**config.mk**
```make
export PLATFORM = ihp-sg13g2
export DESIGN_NAME = priority_encoder_8to3
export DESIGN_NICKNAME = d
export VERILOG_FILES = /design/src/rtl/priority_encoder_8to3.sv
export SDC_FILE = /design/constraint.sdc
export NUM_CORES = 1
export LEC_CHECK = 0
export BUFFER_PORTS_ARGS = -buffer_cell sg13g2_buf_2
export CORE_AREA = 17 17 80 83
export DETAILED_ROUTE_END_ITERATION = 16
export DIE_AREA = 0 0 97 100
export GPL_TIMING_DRIVEN = 0
export PLACE_DENSITY = 0.33
export SYNTH_ARGS = -nofsm -noshare
export SYNTH_HDL_FRONTEND = slang
export SYNTH_SLANG_ARGS = --single-unit
```
**constraint.sdc**
```tcl
create_clock -name clk -period 0.9 [get_ports clk]
set_clock_uncertainty 0.1 [all_clocks]
set_input_delay 0.09 -clock clk [delete_from_list [all_inputs] [get_ports clk]]
set_output_delay 0.09 -clock clk [all_outputs]
set_load 0.05 [all_outputs]
```
**src/rtl/priority_encoder_8to3.sv**
```systemverilog
// Registered 8-to-3 priority encoder with enable.
// Converts eight request lines into the binary index of the highest-numbered
// asserted line, plus a valid flag. The outputs come straight from flops, so
// there is no path from the request lines to the outputs that bypasses a clock edge.
module priority_encoder_8to3 (
  input  logic clk,
  input  logic rst,
  input  logic I_0,
  input  logic I_1,
  input  logic I_2,
  input  logic I_3,
  input  logic I_4,
  input  logic I_5,
  input  logic I_6,
  input  logic I_7,
  input  logic enable,
  output logic Y_0,
  output logic Y_1,
  output logic Y_2,
  output logic valid
);

  // Request vector, bit k = request line k (bit 7 has the highest priority).
  logic [7:0] req;
  assign req = {I_7, I_6, I_5, I_4, I_3, I_2, I_1, I_0};

  // higher_any[k] is set when some line above k is asserted.
  // win[k] is set when line k is the highest asserted line.
  // At most one bit of win can be set.
  logic [7:0] higher_any;
  logic [7:0] win;

  assign higher_any[7] = 1'b0;

  genvar gi;
  generate
    for (gi = 0; gi < 7; gi++) begin : g_higher
      assign higher_any[gi] = higher_any[gi+1] | req[gi+1];
    end
    for (gi = 0; gi < 8; gi++) begin : g_win
      assign win[gi] = req[gi] & ~higher_any[gi];
    end
  endgenerate

  // Index bit b is the OR of every winner position whose index has bit b set.
  // Because win is one-hot or zero, this gives the binary index of the winner.
  logic [2:0] idx;

  generate
    for (gi = 0; gi < 3; gi++) begin : g_idx
      logic [7:0] sel_mask;
      for (genvar gj = 0; gj < 8; gj++) begin : g_mask
        assign sel_mask[gj] = ((gj >> gi) & 1) != 0;
      end
      assign idx[gi] = |(win & sel_mask);
    end
  endgenerate

  // Next-state values. When disabled or idle, the index drops back to zero.
  logic [2:0] y_next;
  logic       valid_next;

  // Gate the encoded result with enable and any-request.
  always_comb begin
    y_next     = 3'b000;
    valid_next = 1'b0;
    if (enable && (|req)) begin
      y_next     = idx;
      valid_next = 1'b1;
    end
  end

  // Output registers. Reset clears them immediately, without waiting for a clock edge.
  logic [2:0] y_reg;
  logic       valid_reg;

  always_ff @(posedge clk or posedge rst) begin
    if (rst) begin
      y_reg     <= 3'b000;
      valid_reg <= 1'b0;
    end else begin
      y_reg     <= y_next;
      valid_reg <= valid_next;
    end
  end

  assign Y_0   = y_reg[0];
  assign Y_1   = y_reg[1];
  assign Y_2   = y_reg[2];
  assign valid = valid_reg;

  // Unknown request or enable values have no defined encoding, so they are flagged here.
  a_inputs_known : assert property (
    @(posedge clk) disable iff (rst) !$isunknown({req, enable})
  );

endmodule

```
### Yosys cells after proc, flatten, opt, wreduce, memory -nomap -nowiden

Cells that the tools add are included.

| operators by class | value |
|---|---|
| multiplexer cells | 2 |
| bitwise logic cells | 17 |
| reductions and logical operators | 5 |

Operators with widths:

| operator | count |
|---|---|
| $reduce_or A4 Y1 | 3 |
| $reduce_or A8 Y1 | 1 |
| $and A1 B1 Y1 | 6 |
| $not A1 Y1 | 6 |
| $or A1 B1 Y1 | 5 |
| $mux W3 | 1 |
| $logic_and A1 B1 Y1 | 1 |
| $mux W1 | 1 |

| storage, ports and cells | value |
|---|---|
| register bits after elaboration | 4 |
| bits of input ports | 11 |
| output and inout port bits | 4 |
| word-level logic and storage cells | 26 |

### Logic depth before layout (Yosys ltp)

Gate-level depths: netlist of run 1.

| depth | value |
|---|---|
| depth after elaboration | 9 |
| mapped depth | 3 |
| gate-level depth less buffers | 3 |

### Least setup slack after synthesis of run 1

No wires, ideal clock.

| timing path | value |
|---|---|
| path kind | input to register |
| start point | input port I_7 |
| end point | register y_reg[0] |
| data arrival time | 0.419 ns |
| data required time | 0.677 ns |
| setup slack | 0.258 ns |
| stages on the path | 3 |
| buffers on the path | 0 |
| cell sequence | nor4_2 -> nand3_1 -> a21oi_1 |

| between the ends | value |
|---|---|
| word-level cells in the longest chain between the ends | 9 |

Ends and longest elaborated chain:

| item | line | RTL |
|---|---|---|
| start, declared | 15 | `input logic I_7,` |
| $or A1 B1 Y1 (5 in a row) | 38 | `assign higher_any[gi] = higher_any[gi+1] \| req[gi+1];` |
| $not A1 Y1 | 41 | `assign win[gi] = req[gi] & ~higher_any[gi];` |
| $and A1 B1 Y1 | 41 |  |
| $reduce_or A4 Y1 | 55 | `assign idx[gi] = \|(win & sel_mask);` |
| $mux W3 (*) | 67 | `if (enable && (\|req)) begin` |
| net y_next[0] | 60 | `logic [2:0] y_next;` |
| end signal, assigned | 82 | `y_reg <= y_next;` |
| end, declared | 74 | `logic [2:0] y_reg;` |

Mark *: on every way through the listed nets, which the timed path passes. The rest lies on a longest branch.

### Final worst setup path of run 1

| timing path | value |
|---|---|
| start point | input port I_6 |
| end point | register y_reg[0] |

| between the ends | value |
|---|---|
| word-level cells in the longest chain between the ends | 9 |

Ends and longest elaborated chain:

| item | line | RTL |
|---|---|---|
| start, declared | 14 | `input logic I_6,` |
| $or A1 B1 Y1 (5 in a row) | 38 |  |
| $not A1 Y1 | 41 |  |
| $and A1 B1 Y1 | 41 |  |
| $reduce_or A4 Y1 | 55 |  |
| $mux W3 (*) | 67 |  |
| net y_next[0] | 60 |  |

Marks and branches as above.

==> impl_metrics.csv, run 1 <==
group,metric,value,unit
hold_path,worstHoldPathType,"in -> reg",
pwr,p_per_area,835,mW/mm^2
setup_path,path_max_fanout,4,
logic_synthesis,synth_compound_area_frac,0.121,
global_routing,grt_antenna_before_repair,0,
clocking,hold_buffers,0,
timing,max_freq,1.53,GHz
die,placement_rows,16,
global_routing,grt_overflow,0,
timing,slew_headroom,0.930,
timing,layout_min_cycle_time,0.653,ns
global_routing,grt_pass1_vias,218,
setup_path,cp_data_arrival_time,0.56,ns
drt,drtAntennaViolNets,0,
cells_and_area,largest_register_ffs,3,
die,ioPinCount,15,
setup_path,startpoint_type,"input port",
global_routing,grt_max_degree,5,
clocking,cts_setup_buffers,0,
logic_synthesis,synth_area,345,um^2
global_routing,grt_pass1_wl,1500,um
setup_path,crit_path_end_kind,"flop",
drt,via_count,186,
placement,numPortBuffers,14,
logic_synthesis,synth_xor_area_frac,0,
hold_path,hold_path.startpoint,"enable",
logic_synthesis,synth_comb_area_leader,"simple AND/OR/NAND/NOR gates",
cells_and_area,nets,50,
timing,hold_viol,0,
timing,worstMarginPinSlew,0.176,ns
logic_synthesis,synth_seq_cells,4,
logic_synthesis,yosysSeqAreaShare,0.568,
logic_synthesis,muxShareOfSynthArea,0,
clocking,cts_resized,0,
cells_and_area,register_area,196,um^2
setup_path,setup.worst_path.start,"I_6",
hold_path,hold_depth,3,
die,dieArea,0.00970,mm^2
clocking,htree_levels,1,
die,start_util,0.0913,
cells_and_area,multi_input_area,127,um^2
cells_and_area,final_util,0.132,
run,drv_cap,0,
timing,fanout_violations,0,
drt,viasPerCell,5.03,
setup_path,required,0.81,ns
timing,setup_viol,0,
drt,routed_wl,909,um
timing,drv_slew,0,
global_routing,grt_usage,0.0167,
clocking,tritoncts,"built",
cells_and_area,syn_to_final_growth,44.7,%
drt,first_iter_violations,7,
placement,routabilityCongestion,0.500,
logic_synthesis,yosysUniqueCellTypes,10,
logic_synthesis,syn-instance-count,20,
drt,wl_per_cell,24.6,um
cells_and_area,drive_gt1_frac,0.486,
timing,rsz0062_at_grt,"no",
status,status,"complete, no violations",
clocking,cts_made_buffers,3,
clocking,cts_num_sinks,4,
clocking,clock_path_buffers,2,
timing,fin_setup_tns,0,ns
die,die_h,100,um
drt,drc,0,
clocking,clock-root-buffer,"buf_2",
cells_and_area,antennaDiodeCount,0,
setup_path,critPathKind,"in -> reg",
logic_synthesis,avgSynthCellArea,17.2,um^2
drt,first_pass_iters,2,
hold_path,min_to,"valid",
cells_and_area,fill_cells,300,
timing,final.period_utilization,0.726,
logic_synthesis,synth_fp_nets,31,
logic_synthesis,ys_warn_count,1,
pwr,peakVddDrop,0.00279,V
die,coreArea,0.00377,mm^2
logic_synthesis,yosys.area_share.simple,0.247,
clocking,clkTransAtPathRegs,0.03,ns
pwr,p_leak,203,nW
die,tapCellCount,0,
die,die_width,97,um
## synthesized netlist by cell type
cell type	count	area share
dfrbpq_1	4	0.57
nor2b_1	1	0.026
inv_1	4	0.063
nand3_1	1	0.026
or3_1	1	0.037
nor4_1	1	0.032
a221oi_1	1	0.042
a21oi_1	3	0.079
nor2_1	3	0.063
nor4_2	1	0.063
## layout by cell type (no fill, tap or decap), drive strengths merged
cell type / instances
nor4: 2
nor2b: 1
a221oi: 1
nand3: 1
dfrbpq: 4
inv: 4
buf: 17
or3: 1
nor2: 3
a21oi: 3
## worst max path at each step
stage / cells past startpoint / endpoint
final: 4 / y_reg[0]
after global routing: 4 / y_reg[0]
after CTS: 4 / y_reg[0]
after detailed placement: 4 / y_reg[0]
after global placement: 4 / y_reg[0]
after floorplan: 3 / y_reg[0]
## per-layer routing
metal	wire, um	vias to the layer above	track usage
Metal2	432	80	0.0416
Metal5	0	-	0
Metal4	0	0	0
Metal3	477	0	0.0273
Metal1	-	106	-
## report_power, final
group	internal, mW	switching (mW)	total (mW)
combinational	0.0228	0.0371	0.0599
clock	0.0649	0.0422	0.107
sequential	0.248	0.00145	0.249
## cells by family after synthesis
family / count (synthesis)
compound gates: 4
flops: 4
simple gates: 8
buf+inv: 4
## per-stage QoR
step           worst slack, ns  hold slack (ns)  instance area [um^2]  instances  total power, mW
6_report                 0.247           0.0461                   499         37            0.417
2_1_floorplan            0.258            0.101                   345         20            0.281
5_1_grt                  0.153           0.0584                   499         37            0.441
3_5_place_dp             0.110            0.189                   472         34            0.312
3_3_place_gp             0.118            0.189                   472         34            0.312
4_1_cts                  0.251           0.0475                   499         37            0.422
## area by class of cell
cell class	count	share of cell area
multi-input combinational	12	0.255
timing repair buffer	14	0.255
clock buffer	3	0.0545
inverter	4	0.0436
sequential	4	0.393
## worst max-delay path, stage by stage
cell and delay, ns:
buf_2 0.08, nor4_2 0.19, nand3_1 0.12, a21oi_1 0.09
Power figures use the tool's default switching activity.
==> inputs of run 2 (changes only) <==
Settings changed: ABC_AREA from default to 1, PLACE_DENSITY 0.33 to 0.34.
Clock period 0.9 ns to 0.8 ns, I/O delays scaled along.
==> run 2 against run 1 <==
Net effect:
- count of clock-buffer cells in the layout stayed put
- sequential share of layout area is 3.4 points lower
- sequential power is 12% higher
- final cell count is 19% higher
==> impl_metrics.csv, run 2 <==
group,metric,value,unit
timing,rsz0062_at_grt,"no",
logic_synthesis,syn-instance-count,27,
drt,first_iter_violations,15,
logic_synthesis,synth_area,392,um^2
die,dieArea,0.00970,mm^2
global_routing,grt_pass1_vias,225,
drt,drtAntennaViolNets,0,
setup_path,cp_data_arrival_time,0.44,ns
logic_synthesis,synth.top_cell.area_share,0.500,
global_routing,grt_pass1_wl,1320,um
logic_synthesis,synth_ff_type,"dfrbpq_1",
die,tapCellCount,0,
die,start_util,0.104,
pwr,p_per_area,869,mW/mm^2
global_routing,grt_usage,0.0150,
placement,routabilityCongestion,0.473,
setup_path,path_max_fanout,1,
global_routing,grt_overflow,0,
drt,viasPerCell,4.32,
setup_path,path_delay_family,"flip-flops",
logic_synthesis,synth.top_cells.by_count,"inv_1, nor2_1, dfrbpq_1",
setup_path,startpoint_type,"flop",
timing,worstMarginPinSlew,0.115,ns
setup_path,required,0.62,ns
logic_synthesis,avgSynthCellArea,14.5,um^2
timing,hold_viol,0,
cells_and_area,syn_to_final_growth,39.4,%
drt,via_count,190,
run,drv_cap,0,
placement,hpwl,745,um
timing,fin_setup_tns,0,ns
cells_and_area,nets,57,
logic_synthesis,ys_warn_count,1,
timing,fanout_violations,0,
timing,drv_slew,0,
drt,metal2_length,416,um
clocking,cts_resized,0,
logic_synthesis,synth_top_cell_by_area,"dfrbpq_1",
die,die_width,97,um
logic_synthesis,synth_seq_cells,4,
timing,final.period_utilization,0.780,
cells_and_area,antennaDiodeCount,0,
cells_and_area,drive_gt1_frac,0.545,
clocking,clock_path_buffers,2,
clocking,htree_levels,1,
status,status,"complete, no violations",
logic_synthesis,synthTopCellsByArea,"dfrbpq_1, nor2_1, inv_1",
timing,max_freq,1.60,GHz
die,ioPinCount,15,
drt,wl_metal3,442,um
setup_path,crit_path_end_kind,"output pin",
drt,routed_wl,858,um
die,placement_rows,16,
timing,setup_viol,0,
die,die_h,100,um
setup_path,worst-path-buf-inv,1,
die,coreArea,0.00377,mm^2
timing,layout_min_cycle_time,0.624,ns
drt,wl_per_cell,19.5,um
clocking,cts_setup_buffers,0,
hold_path,worstHoldPathType,"in -> reg",
placement,numPortBuffers,14,
logic_synthesis,yosysUniqueCellTypes,11,
logic_synthesis,synth_most_common_cell,"inv_1",
cells_and_area,layout_commonest_cell,"buf_2",
clocking,clock-root-buffer,"buf_2",
setup_path,critical-path-slowest-cell,"dfrbpq_1",
cells_and_area,largest_register_ffs,3,
pwr,peakVddDrop,0.00123,V
global_routing,grt_max_degree,5,
setup_path,cpPeakStageDelay,0.17,ns
clocking,cts_num_sinks,4,
setup_path,critPathKind,"reg -> out",
placement,place_ws,0.0574,ns
drt,metal4_length,0,um
timing,setup_ws,0.176,ns
clocking,hold_buffers,0,
logic_synthesis,yosysSeqAreaShare,0.500,
setup_path,crit_chain,"buf_2",
drt,drc,0,
clocking,clkTransAtPathRegs,0.03,ns
clocking,cts_made_buffers,3,
pwr,p_leak,201,nW
cells_and_area,layout_common_cells,"buf_2, inv_1, nor2_1",
global_routing,grt_antenna_before_repair,0,
logic_synthesis,synth_fp_nets,38,
drt,first_pass_iters,2,
timing,slew_headroom,0.954,
clocking,tritoncts,"built",
cells_and_area,final_util,0.145,
[run 2: cell count changes after synthesis, moves of 2 or more]
cell and delta:
inv_1 +2, nand2_2 +3, nor2_1 +2, nor2_2 +2
[run 2: logic make-up (layout without fill, tap and decap cells)]
kind of cell | count (synthesis) | after routing | share of synthesized area
AO/OA/AOI/OAI | 2 | 2 | 0.0463
buffers and inverters | 6 | 23 | 0.0833
AND/OR/NAND/NOR | 15 | 15 | 0.370
flip-flops | 4 | 4 | 0.500
[run 2: area by class of cell]
| type | count | area, um^2 |
|---|---|---|
| multi-input cells | 17 | 163 |
| inverters | 6 | 32.7 |
| fillers | 295 | 3230 |
| flip-flops and latches | 4 | 196 |
| repair buffers | 14 | 127 |
| clock buffers | 3 | 27.2 |
[run 2: final timing paths]
check | depth (start not counted) | slack (ns) | endpoint | from
worst max-delay path | 1 | 0.18 | valid | valid
worst min-delay path | 2 | 0.008 | y_reg[2] | enable
max in group asynchronous | 2 | 0.47 | y_reg[0] | rst
min in group asynchronous | 2 | 0.11 | valid | rst
[run 2: per-layer routing]
metal / GRT usage / part of all wire / vias up
Metal5: 0 / 0 / -
Metal2: 0.0368 / 0.48 / 73
Metal3: 0.0251 / 0.52 / 0
Metal4: 0 / 0 / 0
Metal1: - / - / 117
[run 2: report_power, final]
group	internal (mW)	switching [mW]	total (mW)
registers	0.279	0.00147	0.280
clock network	0.0730	0.0490	0.122
logic	0.0285	0.0434	0.0719
total	0.381	0.0938	0.475
[run 2: per-stage QoR]
step	cells	total power, mW	cell area, um^2	hold slack, ns
final	44	0.475	546	0.00781
after global routing	44	0.501	546	0.00114
after CTS	44	0.480	546	0.00653
after detailed placement	41	0.356	519	0.154
after global placement	41	0.356	519	0.155
after floorplan	27	0.324	392	0.0692
